===== src/rtl/arith_pkg.sv =====
// Shared definitions for the nibble-serial arithmetic blocks: slice width,
// controller states and the counter-width helper.
package arith_pkg;

    localparam int NIB = 4;

    typedef enum logic [1:0] {
        IDLE = 2'd0,
        RUN  = 2'd1,
        DONE = 2'd2
    } state_t;

    // Minimum one bit so a single-slice build still has a legal counter.
    function automatic int cnt_width(input int n);
        return (n <= 1) ? 1 : $clog2(n);
    endfunction

endpackage


===== src/rtl/nibble_sub4.sv =====
// Combinational 4-bit borrow-ripple subtractor built from 1-bit full-subtractor cells.
// Zero latency; no flow control.
module fsub1 (
    output logic d,
    output logic bo,
    input  logic a,
    input  logic b,
    input  logic bi
);
    assign d  = a ^ b ^ bi;
    assign bo = (~a & b) | (~a & bi) | (b & bi);
endmodule

module nibble_sub4 (
    output logic [3:0] diff,
    output logic       bout,
    input  logic [3:0] a,
    input  logic [3:0] b,
    input  logic       bin
);
    logic [4:0] brw;

    assign brw[0] = bin;
    assign bout   = brw[4];

    for (genvar i = 0; i < 4; i++) begin : g_cell
        fsub1 u_cell (
            .d  (diff[i]),
            .bo (brw[i+1]),
            .a  (a[i]),
            .b  (b[i]),
            .bi (brw[i])
        );
    end
endmodule


===== src/rtl/seq_sub_ctrl.sv =====
// Nibble-serial WIDTH-bit subtractor diff = a - b - bin, LSB nibble first; result valid N edges after acceptance.
// One operation in flight; the result is held in DONE until out_ready, and in_ready is high only in IDLE.
module seq_sub_ctrl
    import arith_pkg::*;
#(
    parameter int WIDTH = 16
) (
    input  logic             clk,
    input  logic             rst,
    input  logic             in_valid,
    output logic             in_ready,
    input  logic [WIDTH-1:0] a,
    input  logic [WIDTH-1:0] b,
    input  logic             bin,
    output logic             out_valid,
    input  logic             out_ready,
    output logic [WIDTH-1:0] diff,
    output logic             bout,
    output logic             zero
);
    localparam int N  = WIDTH / NIB;
    localparam int CW = cnt_width(N);

    state_t           state_q, state_d;
    logic [WIDTH-1:0] a_q, a_d, b_q, b_d, diff_q, diff_d;
    logic [CW-1:0]    cnt_q, cnt_d;
    logic             brw_q, brw_d, bout_q, bout_d, zero_q, zero_d;

    logic [NIB-1:0]   nd;
    logic             nb;
    logic [WIDTH-1:0] diff_sh;

    nibble_sub4 u_slice (
        .diff (nd),
        .bout (nb),
        .a    (a_q[NIB-1:0]),
        .b    (b_q[NIB-1:0]),
        .bin  (brw_q)
    );

    // New nibble enters at the top so after N slices the LSB nibble sits at bit 0.
    assign diff_sh = (diff_q >> NIB) | (WIDTH'(nd) << (WIDTH - NIB));

    always_comb begin
        state_d = state_q;
        a_d     = a_q;
        b_d     = b_q;
        brw_d   = brw_q;
        cnt_d   = cnt_q;
        diff_d  = diff_q;
        bout_d  = bout_q;
        zero_d  = zero_q;
        case (state_q)
            IDLE: begin
                if (in_valid) begin
                    a_d     = a;
                    b_d     = b;
                    brw_d   = bin;
                    cnt_d   = '0;
                    state_d = RUN;
                end
            end
            RUN: begin
                diff_d = diff_sh;
                a_d    = a_q >> NIB;
                b_d    = b_q >> NIB;
                brw_d  = nb;
                cnt_d  = cnt_q + 1'b1;
                if (cnt_q == CW'(N - 1)) begin
                    state_d = DONE;
                    bout_d  = nb;
                    zero_d  = (diff_sh == '0);
                end
            end
            DONE: begin
                if (out_ready) begin
                    state_d = IDLE;
                end
            end
            default: state_d = IDLE;
        endcase
    end

    always_ff @(posedge clk) begin
        if (rst) begin
            state_q <= IDLE;
            a_q     <= '0;
            b_q     <= '0;
            brw_q   <= 1'b0;
            cnt_q   <= '0;
            diff_q  <= '0;
            bout_q  <= 1'b0;
            zero_q  <= 1'b0;
        end else begin
            state_q <= state_d;
            a_q     <= a_d;
            b_q     <= b_d;
            brw_q   <= brw_d;
            cnt_q   <= cnt_d;
            diff_q  <= diff_d;
            bout_q  <= bout_d;
            zero_q  <= zero_d;
        end
    end

    assign in_ready  = (state_q == IDLE);
    assign out_valid = (state_q == DONE);
    assign diff      = diff_q;
    assign bout      = bout_q;
    assign zero      = zero_q;
endmodule


===== config.mk =====
export PLATFORM = asap7
export DESIGN_NAME = seq_sub_ctrl
export DESIGN_NICKNAME = d
export VERILOG_FILES = /design/src/rtl/arith_pkg.sv /design/src/rtl/nibble_sub4.sv /design/src/rtl/seq_sub_ctrl.sv
export SDC_FILE = /design/constraint.sdc
export NUM_CORES = 1
export LEC_CHECK = 0
export BUFFER_PORTS_ARGS = -buffer_cell BUFx2_ASAP7_75t_R
export CAP_MARGIN = 5
export CORE_AREA = 0.5 0.5 9.4 9.6
export CORNER = BC
export DETAILED_ROUTE_END_ITERATION = 8
export DIE_AREA = 0 0 9.9 10.1
export GPL_ROUTABILITY_DRIVEN = 0
export GPL_TIMING_DRIVEN = 0
export PLACE_DENSITY_LB_ADDON = 0.3
export SYNTH_ARGS = -nofsm -noshare
export SYNTH_HDL_FRONTEND = slang
export SYNTH_SLANG_ARGS = --single-unit

===== constraint.sdc =====
# times in ps, capacitances in fF
create_clock -name clk -period 245 [get_ports clk]
set_clock_uncertainty 5 [all_clocks]
set_input_delay 49 -clock clk [delete_from_list [all_inputs] [get_ports clk]]
set_output_delay 49 -clock clk [all_outputs]
set_load 0.5 [all_outputs]

# Word level (Yosys, flattened, before mapping)

Index checks and enable logic that the tools add are counted.

Register bits: 55
Output and inout bits: 20

Add/subtract/negate cells: 1
Equality and inequality tests: 6
Multiplexer cells: 12
Bitwise operators: 33
Reduce and logical (&&, ||, !) cells: 6

Operators with widths:

| kind                                                                     | count |
|---|---|
| 16-bit one-hot mux with 2 select lines                                   | 2 |
| 16-bit two-way mux                                                       | 2 |
| 16-bit logical NOT                                                       | 1 |
| 12-bit by 16-bit bitwise OR with 16-bit output                           | 1 |
| 1-bit bitwise AND                                                        | 12 |
| 2-bit two-way mux                                                        | 4 |
| 1-bit bitwise OR                                                         | 8 |
| 1-bit XOR                                                                | 8 |
| 2-bit one-hot mux with 3 select lines                                    | 1 |
| 2-bit == test (second input constant)                                    | 2 |
| 2-bit inequality test (second input constant)                            | 2 |
| 1-bit NOT                                                                | 4 |
| 2-bit one-hot mux with 2 select lines                                    | 1 |
| 2-bit AND reduction                                                      | 2 |
| 3-bit AND reduction                                                      | 1 |
| 2-bit by 1-bit adder with 2-bit output (second input constant)           | 1 |
| 2-bit by 1-bit == test with 1-bit output (second input constant)         | 1 |
| 2-bit logical NOT                                                        | 1 |
| 2-bit by 1-bit inequality test with 1-bit output (second input constant) | 1 |
| 1-bit one-hot mux with 2 select lines                                    | 1 |
| 2-bit nonzero test                                                       | 1 |
| 1-bit two-way mux                                                        | 1 |

# Depth between registers and ports, before layout

Gate-level depths: netlist of the first run.

Depth after elaboration: 14
Mapped depth: 12
Depth with buffers taken out: 12

# Hierarchy

A second synthesis of the first run with hierarchy kept.

Cells, all modules: 324
Area total of the unflattened synthesis: 39.366 µm²

Modules (own cells, without submodules):

| module       | instances | cells each | area each (µm²) | seq. area each (µm²) |
|---|---|---|---|---|
| seq_sub_ctrl | 1         | 312        | 37.966          | 16.038 |
| fsub1        | 4         | 3          | 0.350           | 0.000 |

# Worst setup path after synthesis of the first run

Ideal clock, no wire load.

Path type: reg2reg
Start: reg brw_q
End: reg zero_q (netlist: zero)
Arrival: 233.4 ps
Setup slack: -8.5 ps
Cell stages (with the launch flop): 13
Path buffers: 0
Path through: DFFHQNx1 > INVx1 > FAx1 > INVx1 > FAx1 > INVx1 > FAx1 > INVx1 > FAx1 > INVx1 > AND3x1 > AND3x1 > AO21x1

Cells in the longest elaborated chain, start to end: 12
Elaborated cells between the ends (all ways): 18
Those cells by class: bitwise: 17; reduce/logical: 1

RTL lines:

| item                                             | RTL line            | text |
|---|---|---|
| from (decl)                                      | seq_sub_ctrl.sv:27  | `logic brw_q, brw_d, bout_q, bout_d, zero_q, zero_d;` |
| from (signal assigned)                           | seq_sub_ctrl.sv:98  | `brw_q <= brw_d;` |
| 1-bit bitwise AND                                | nibble_sub4.sv:11   | `assign bo = (~a & b) \| (~a & bi) \| (b & bi);` |
| 1-bit bitwise OR                                 | nibble_sub4.sv:11   |  |
| 1-bit bitwise OR *                               | nibble_sub4.sv:11   |  |
| 1-bit bitwise AND                                | nibble_sub4.sv:11   |  |
| 1-bit bitwise OR                                 | nibble_sub4.sv:11   |  |
| 1-bit bitwise OR *                               | nibble_sub4.sv:11   |  |
| 1-bit bitwise AND                                | nibble_sub4.sv:11   |  |
| 1-bit bitwise OR                                 | nibble_sub4.sv:11   |  |
| 1-bit bitwise OR *                               | nibble_sub4.sv:11   |  |
| 1-bit XOR *                                      | nibble_sub4.sv:10   | `assign d = a ^ b ^ bi;` |
| via u_slice.g_cell[3].u_cell.d                   | nibble_sub4.sv:4    | `output logic d,` |
| 12-bit by 16-bit bitwise OR with 16-bit output * | seq_sub_ctrl.sv:42  | `assign diff_sh = (diff_q >> NIB) \| (WIDTH'(nd) << (WIDTH - NIB));` |
| 16-bit logical NOT *                             | seq_sub_ctrl.sv:72  | `zero_d = (diff_sh == '0);` |
| to (signal assigned)                             | seq_sub_ctrl.sv:102 | `zero_q <= zero_d;` |
| to (decl)                                        | seq_sub_ctrl.sv:27  |  |

Mark *: on every way through the listed nets, which the timed path passes. The rest lies on a longest branch.
A chain may end at the register's enable or synchronous reset.

# Worst setup path after layout of the first run

Ends and elaborated chain as after synthesis.

==> key figures, run 1 <==
Final layout
  – Final net count: 429
  – Antenna diodes: 0
  – Layout overhead on the synthesized area: 17.9%
  – Final instance area: 46.0 um2
  – Share of cells above drive strength 1: 0.389
  – Finished Layout Cells: 454

Placed design
  – Worst slack, placed: -17.5 ps
  – Final HPWL DP: 577 um
  – Placed Cells incl. Taps: 444
  – DP Area: 45.1 um2
  – Port Buffers: 56

Yosys
  – Share of the yosys chip area belonging to registers: 0.411
  – Yosys reg bits: 55
  – Synth warn: 1
  – Count of cell types in the netlist: 18
  – Area leader, netlist: DFFHQNx1
  – Yosys top cell area share: 0.411
  – Cells after Synth: 322
  – Cell Area, Synth: 39.1 um2
  – Synth top area cells: DFFHQNx1, OA211x2, AO21x1, INVx1, AND3x1
  – Post-synthesis net count: 363
  – Syn avg cell area: 0.121 um2

Clock tree
  – Worst skew pair latency: 43 ps
  – Number of buffers created by CTS: 5
  – CTS tree: built
  – H-tree depth: 2
  – CTS Hold Bufs: 0
  – Reg clk slew, reported paths: 35 ps
  – CTS Buffer Depth: 2
  – Root buffer cell: BUFx2
  – Clk sinks: 55

Pwr
  – Net Switching: 0.206 mW
  – Sw frac: 0.278
  – Worst VDD drop: 3.56 mV
  – Leak: 28.4 nW
  – Internal cell power: 0.535 mW
  – Combinational power share: 0.248
  – Clk pwr share: 0.231
  – PD cells: 16,100 nW/um2
  – Seq pwr share: 0.520

Critical path
  – Startpoint types: flop
  – Reg2Reg Depth: 12
  – R2r setup slk: -13 ps
  – CP arrival: 287 ps
  – Worst Setup Path Type: flop to flop
  – Worst r2r src: brw_q
  – Worst Setup End Kind: flop
  – Crit Path Max Fanout: 2
  – Crit path required time: 274 ps
  – Worst R2R End: zero

Global routing
  – Vias in the first global route: 2,872
  – Total global-route track usage: 0.0985
  – First-pass GRT wire length: 1260 um
  – Pin count of the biggest net entering global routing: 16
  – Total gr overflow: 0

STA
  – Unrepaired setup endpoints after global routing: true
  – Worst Tran Pin Value: 66.1 ps
  – Fmax achieved: 3880 MHz
  – Hold_ws: 17.6 ps
  – Setup TNS: -12.6 ps
  – Period utilization: 1.05
  – Final worst path period need: 258 ps
  – Max-slew violations: 0
  – Final setup margin: -12.6 ps
  – Final hold viol count: 0
  – Setup violators final: 1
  – Headroom to the max-slew limit: 0.794

Floorplanning
  – Row count: 33
  – Top Ports: 57
  – DIE WIDTH: 9.90 um
  – Overall die area: 100 um2
  – Starting Density: 0.495
  – Die Height: 10.1 um
  – Core Area: 78.9 um2

Drt
  – Final WL: 754 um
  – DRT iter0 DRCs: 56
  – Routed vias/inst: 6.37
  – DRC viols: 0
  – Detail Route Antenna Nets: 0
  – Via count: 2,894
  – First-pass DRT Iterations: 4
  – WL per Instance: 1.66 um

Hold path
  – Critical hold path startpoint: rst
  – WHS Endpoint: state_q[0]
  – Hold Crit Class: input pin to flop
  – WHS Path Cells: 3

Flow run
  – Max_cap viols: 0

Outcome
  – Outcome: complete, but fails checks
  – Failing checks: negative setup slack
[Yosys cell counts, drive strengths merged]
master and instances:
AND3 30, AND2 13, FA 4, INV 63
OA21 4, AO21 38, NOR3 1, AO32 7
OAI21 1, DFFHQN 55, NAND2 27, BUF 24
AND4 5, OR3 7, OA211 43
[worst max-delay path by stage]
stage	to	start	slack, ps
final	zero	brw_q	-13
after global routing	zero	brw_q	-26
after CTS	zero	brw_q	-16
after detailed placement	zero	brw_q	-17
after global placement	zero	brw_q	-16
after floorplan	zero	brw_q	-3
[critical path, cell delays in order, from the launching register on]
cell and delay, ps:
DFFHQNx1 44, INVx1 12, FAx1 17, INVx1 12, FAx1 17, INVx1 12, FAx1 17, INVx1 12
FAx1 42, INVx1 11, AND3x1 18, AND3x1 17, AO21x1 14
[state kept, by name, indices dropped and copies added (netlist names)]
name,cells
a_q,16
b_q,16
diff,16
cnt_q,2
state_q,2
bout,1
brw_q,1
zero,1
[final cells by class]
type / count / area [um2]
well taps: 66 / 1.92
multi-input cells: 180 / 17.9
inverters: 63 / 2.80
flip-flops and latches: 55 / 16.0
clock buffers: 7 / 0.714
fillers: 511 / 32.9
repair buffers: 59 / 4.34
plain buffers: 24 / 2.32
[power by group through the flow]
stage | clock network (mW) | registers, mW | logic (mW)
final | 0.171 | 0.386 | 0.184
after global routing | 0.179 | 0.387 | 0.193
after CTS | 0.172 | 0.386 | 0.183
after detailed placement | 0 | 0.398 | 0.180
after global placement | 0 | 0.398 | 0.179
after floorplan | 0 | 0.397 | 0.142
[per-layer routing]
layer | wire length, um | global-route usage | vias up | share of wire
M7 | 0 | 0 | - | 0
M3 | 383 | 0.212 | 130 | 0.51
M6 | 0 | 0 | 0 | 0
M1 | - | - | 1200 | -
M2 | 297 | 0.220 | 1536 | 0.39
M4 | 56 | 0.0256 | 28 | 0.074
M5 | 16 | 0.0189 | 0 | 0.021
[placed cells by master, fill, tap and decap left out]
master	n
OR3x1	7
FAx1	4
BUFx2	74
INVx1	62
AO32x1	7
OA21x2	4
AND3x1	30
AND2x2	13
BUFx6f	7
AND4x1	5
BUFx3	7
INVx4	1
NOR3x1	1
BUFx12	1
OA211x2	43
OAI21x1	1
BUFx4f	1
NAND2x1	27
DFFHQNx1	55
AO21x1	38
[per-stage QoR]
step | utilization | power [mW]
2_1_floorplan | - | 0.539
3_3_place_gp | 0.571 | 0.577
3_5_place_dp | 0.571 | 0.579
4_1_cts | 0.582 | 0.740
5_1_grt | 0.584 | 0.760
6_report | 0.584 | 0.741
[logic make-up after synthesis]
kind of cell / share of synthesized area
AOI/OAI and AO/OA: 0.248
buffers and inverters: 0.131
and+or+nand+nor: 0.190
DFF: 0.411
adders and majority gates: 0.0209
[timing repair]
item                       in CTS  in global routing
gates resized for setup         0                  0
setup buffers                   2                  1
hold endpoints to repair        0                  0
pin swaps                       1                  1
setup endpoints to repair       2                  3
(Power assumes the default switching activity.)
==> inputs of run 2 (changes only) <==
--- a/config.mk
+++ b/config.mk
@@ -7,10 +7,10 @@
 export LEC_CHECK = 0
 export BUFFER_PORTS_ARGS = -buffer_cell BUFx2_ASAP7_75t_R
 export CAP_MARGIN = 5
-export CORE_AREA = 0.5 0.5 9.4 9.6
+export CORE_AREA = 1 1 9.9 10.1
 export CORNER = BC
 export DETAILED_ROUTE_END_ITERATION = 8
-export DIE_AREA = 0 0 9.9 10.1
+export DIE_AREA = 0 0 10.9 11.1
 export GPL_ROUTABILITY_DRIVEN = 0
 export GPL_TIMING_DRIVEN = 0
 export PLACE_DENSITY_LB_ADDON = 0.3
==> key figures, run 2 (synthesis gave the netlist of run 1 again) <==
Outcome
  – Outcome: complete, but fails checks
  – Failing checks: negative setup slack

STA
  – Hold_ws: 16.2 ps (-1.45 ps)
  – Final worst path period need: 259 ps (+1.16 ps)
  – Final hold viol count: 0 (unchanged)
  – Fmax achieved: 3860 MHz (-0.45%)
  – Max-slew violations: 0 (unchanged)
  – Period utilization: 1.06 (+0.00475)
  – Setup violators final: 2 (+1)
  – Worst Tran Pin Value: 63.0 ps (-3.11 ps)
  – Final setup margin: -13.8 ps (-1.16 ps)
  – Headroom to the max-slew limit: 0.803 (+0.00972)
  – Setup TNS: -22.5 ps (-9.90 ps)
  – Unrepaired setup endpoints after global routing: true

Global routing
  – Vias in the first global route: 2,866 (-0.21%)
  – Pin count of the biggest net entering global routing: 16 (unchanged)
  – First-pass GRT wire length: 1280 um (+1.2%)
  – Total gr overflow: 0 (unchanged)
  – Total global-route track usage: 0.0799 (-0.0186)

Floorplanning
  – Starting Density: 0.495 (unchanged)
  – Top Ports: 57 (unchanged)
  – Core Area: 78.9 um2 (unchanged)
  – Overall die area: 121 um2 (+21%)
  – DIE WIDTH: 10.9 um (+10%)
  – Die Height: 11.1 um (+9.9%)
  – Row count: 33 (unchanged)

Critical path
  – Setup crit start: brw_q
  – Worst Setup End Kind: flop
  – R2r setup slk: -14 ps (about the same)
  – Number of stages on the worst setup path: 12 (unchanged)
  – Worst r2r src: brw_q
  – Startpoint types: flop
  – Worst setup path endpoint: zero
  – Worst R2R End: zero
  – Max stage delay on crit path: 44 ps (about the same)
  – Crit path required time: 275 ps (about the same)
  – Worst Setup Path Type: flop to flop
  – Delay-heaviest family, CP: adder cells
  – Crit Path Max Fanout: 2 (unchanged)
  – Cells along the critical path: INVx1 -> FAx1 -> INVx1 -> FAx1 -> INVx1 -> FAx1 -> INVx1 -> FAx1 -> INVx1 -> AND3x1 -> AND3x1 -> AO21x1
  – CP bufs+invs: 5 (unchanged)
  – CP arrival: 289 ps (+2 ps)
  – CP max-delay cell: DFFHQNx1
  – Reg2Reg Depth: 12 (unchanged)
  – Crit-path most repeated cell: INVx1

Clock tree
  – CTS resizes: 0 (unchanged)
  – Root buffer cell: BUFx2
  – H-tree depth: 2 (unchanged)
  – Number of buffers created by CTS: 5 (unchanged)
  – CTS Hold Bufs: 0 (unchanged)
  – CTS tree: built
  – Reg clk slew, reported paths: 35 ps (about the same)
  – Worst skew pair latency: 43 ps (about the same)
  – Clk sinks: 55 (unchanged)
  – CTS Buffer Depth: 2 (unchanged)

Final layout
  – Share of cells above drive strength 1: 0.394 (+0.00469)
  – Layout overhead on the synthesized area: 18.2%
  – Leading cell type in the layout, fill and taps excluded: BUFx2
  – Final instance area: 46.2 um2 (+0.29%)
  – Antenna diodes: 0 (unchanged)
  – Fillers: 473 (-7.4%)
  – Final net count: 431 (+0.47%)
  – Finished Layout Cells: 457 (+0.66%)
  – Most frequent cells in the layout: BUFx2, INVx1, DFFHQNx1

Drt
  – DRT iter0 DRCs: 75 (+34%)
  – DRC viols: 0 (unchanged)
  – Routed vias/inst: 6.37 (about the same)
  – WL per Instance: 1.67 um (+0.79%)
  – Detail Route Antenna Nets: 0 (unchanged)
  – First-pass DRT Iterations: 3 (-1)
  – Via count: 2,911 (+0.59%)
  – Final WL: 765 um (+1.5%)
  – M2 WL: 300 um (+1.0%)
  – Routed wl M3: 369 um (-3.7%)
  – Routed M4 length: 66 um (+18%)

Placed design
  – DP Area: 45.1 um2 (unchanged)
  – Placed Cells incl. Taps: 444 (unchanged)
  – Port Buffers: 56 (unchanged)
  – Final HPWL DP: 594 um (+2.8%)

Pwr
  – Worst VDD drop: 3.65 mV (+2.3%)
  – Leak: 28.5 nW (+0.24%)
  – PD cells: 15,900 nW/um2 (-1.4%)
  – Overall power consumption: 0.733 mW (-1.1%)

Flow run
  – Max_cap viols: 0 (unchanged)

Hold path
  – Hold Crit Class: input pin to flop
==> run 2: cell count changes in the layout (fill, tap and decap cells not counted), sizes merged <==
cell,delta
BUF,+3
==> run 2: worst register-to-register path: stages, from the launching register on <==
cell,delay (ps)
DFFHQNx1,44
INVx1,12
FAx1,17
INVx1,12
FAx1,17
INVx1,12
FAx1,17
INVx1,14
FAx1,43
INVx1,12
AND3x1,18
AND3x1,17
AO21x1,13
==> run 2: power breakdown <==
part / switching (mW) / total, mW / internal [mW]
Combinational: 0.0847 / 0.189 / 0.104
Clock: 0.106 / 0.159 / 0.0527
Sequential: 0.0165 / 0.386 / 0.369
==> run 2: worst min path at each step <==
stage               start         end  slack, ps  cells after the start
finish                rst  state_q[0]         16                      3
detailed placement   zero        zero         45                      2
CTS                   rst  state_q[0]         16                      3
floorplan            zero        zero         42                      2
global route          rst  state_q[0]         14                      3
global placement     zero        zero         43                      2
==> run 2: area by class of cell <==
type,count,area (um2),share of cell area
multi-input cells,180,17.9,0.388
flip-flops and latches,55,16.0,0.347
repair buffers,61,4.52,0.0979
inverters,63,2.80,0.0606
plain buffers,24,2.32,0.0502
well taps,66,1.92,0.0417
clock buffers,8,0.671,0.0145
==> run 2: repair_timing <==
item	4_1_cts	5_1_grt
setup endpoints to repair	2	2
pin swaps	0	1
setup buffers	2	3
==> run 2: metrics by stage <==
step | setup slack, ps | utilization
after floorplan | -2.81 | -
after global placement | -16.1 | 0.571
after detailed placement | -18.5 | 0.571
after CTS | -15.3 | 0.582
after global routing | -22.5 | 0.585
final | -13.8 | 0.585
==> run 2: metal layers <==
layer  up-vias  track usage  part of all wire
M1        1204            -                 -
M2        1509        0.169              0.39
M3         166        0.166              0.48
M4          32       0.0292             0.086
M5           0       0.0229             0.038
M6           0            0                 0
M7           -            0                 0
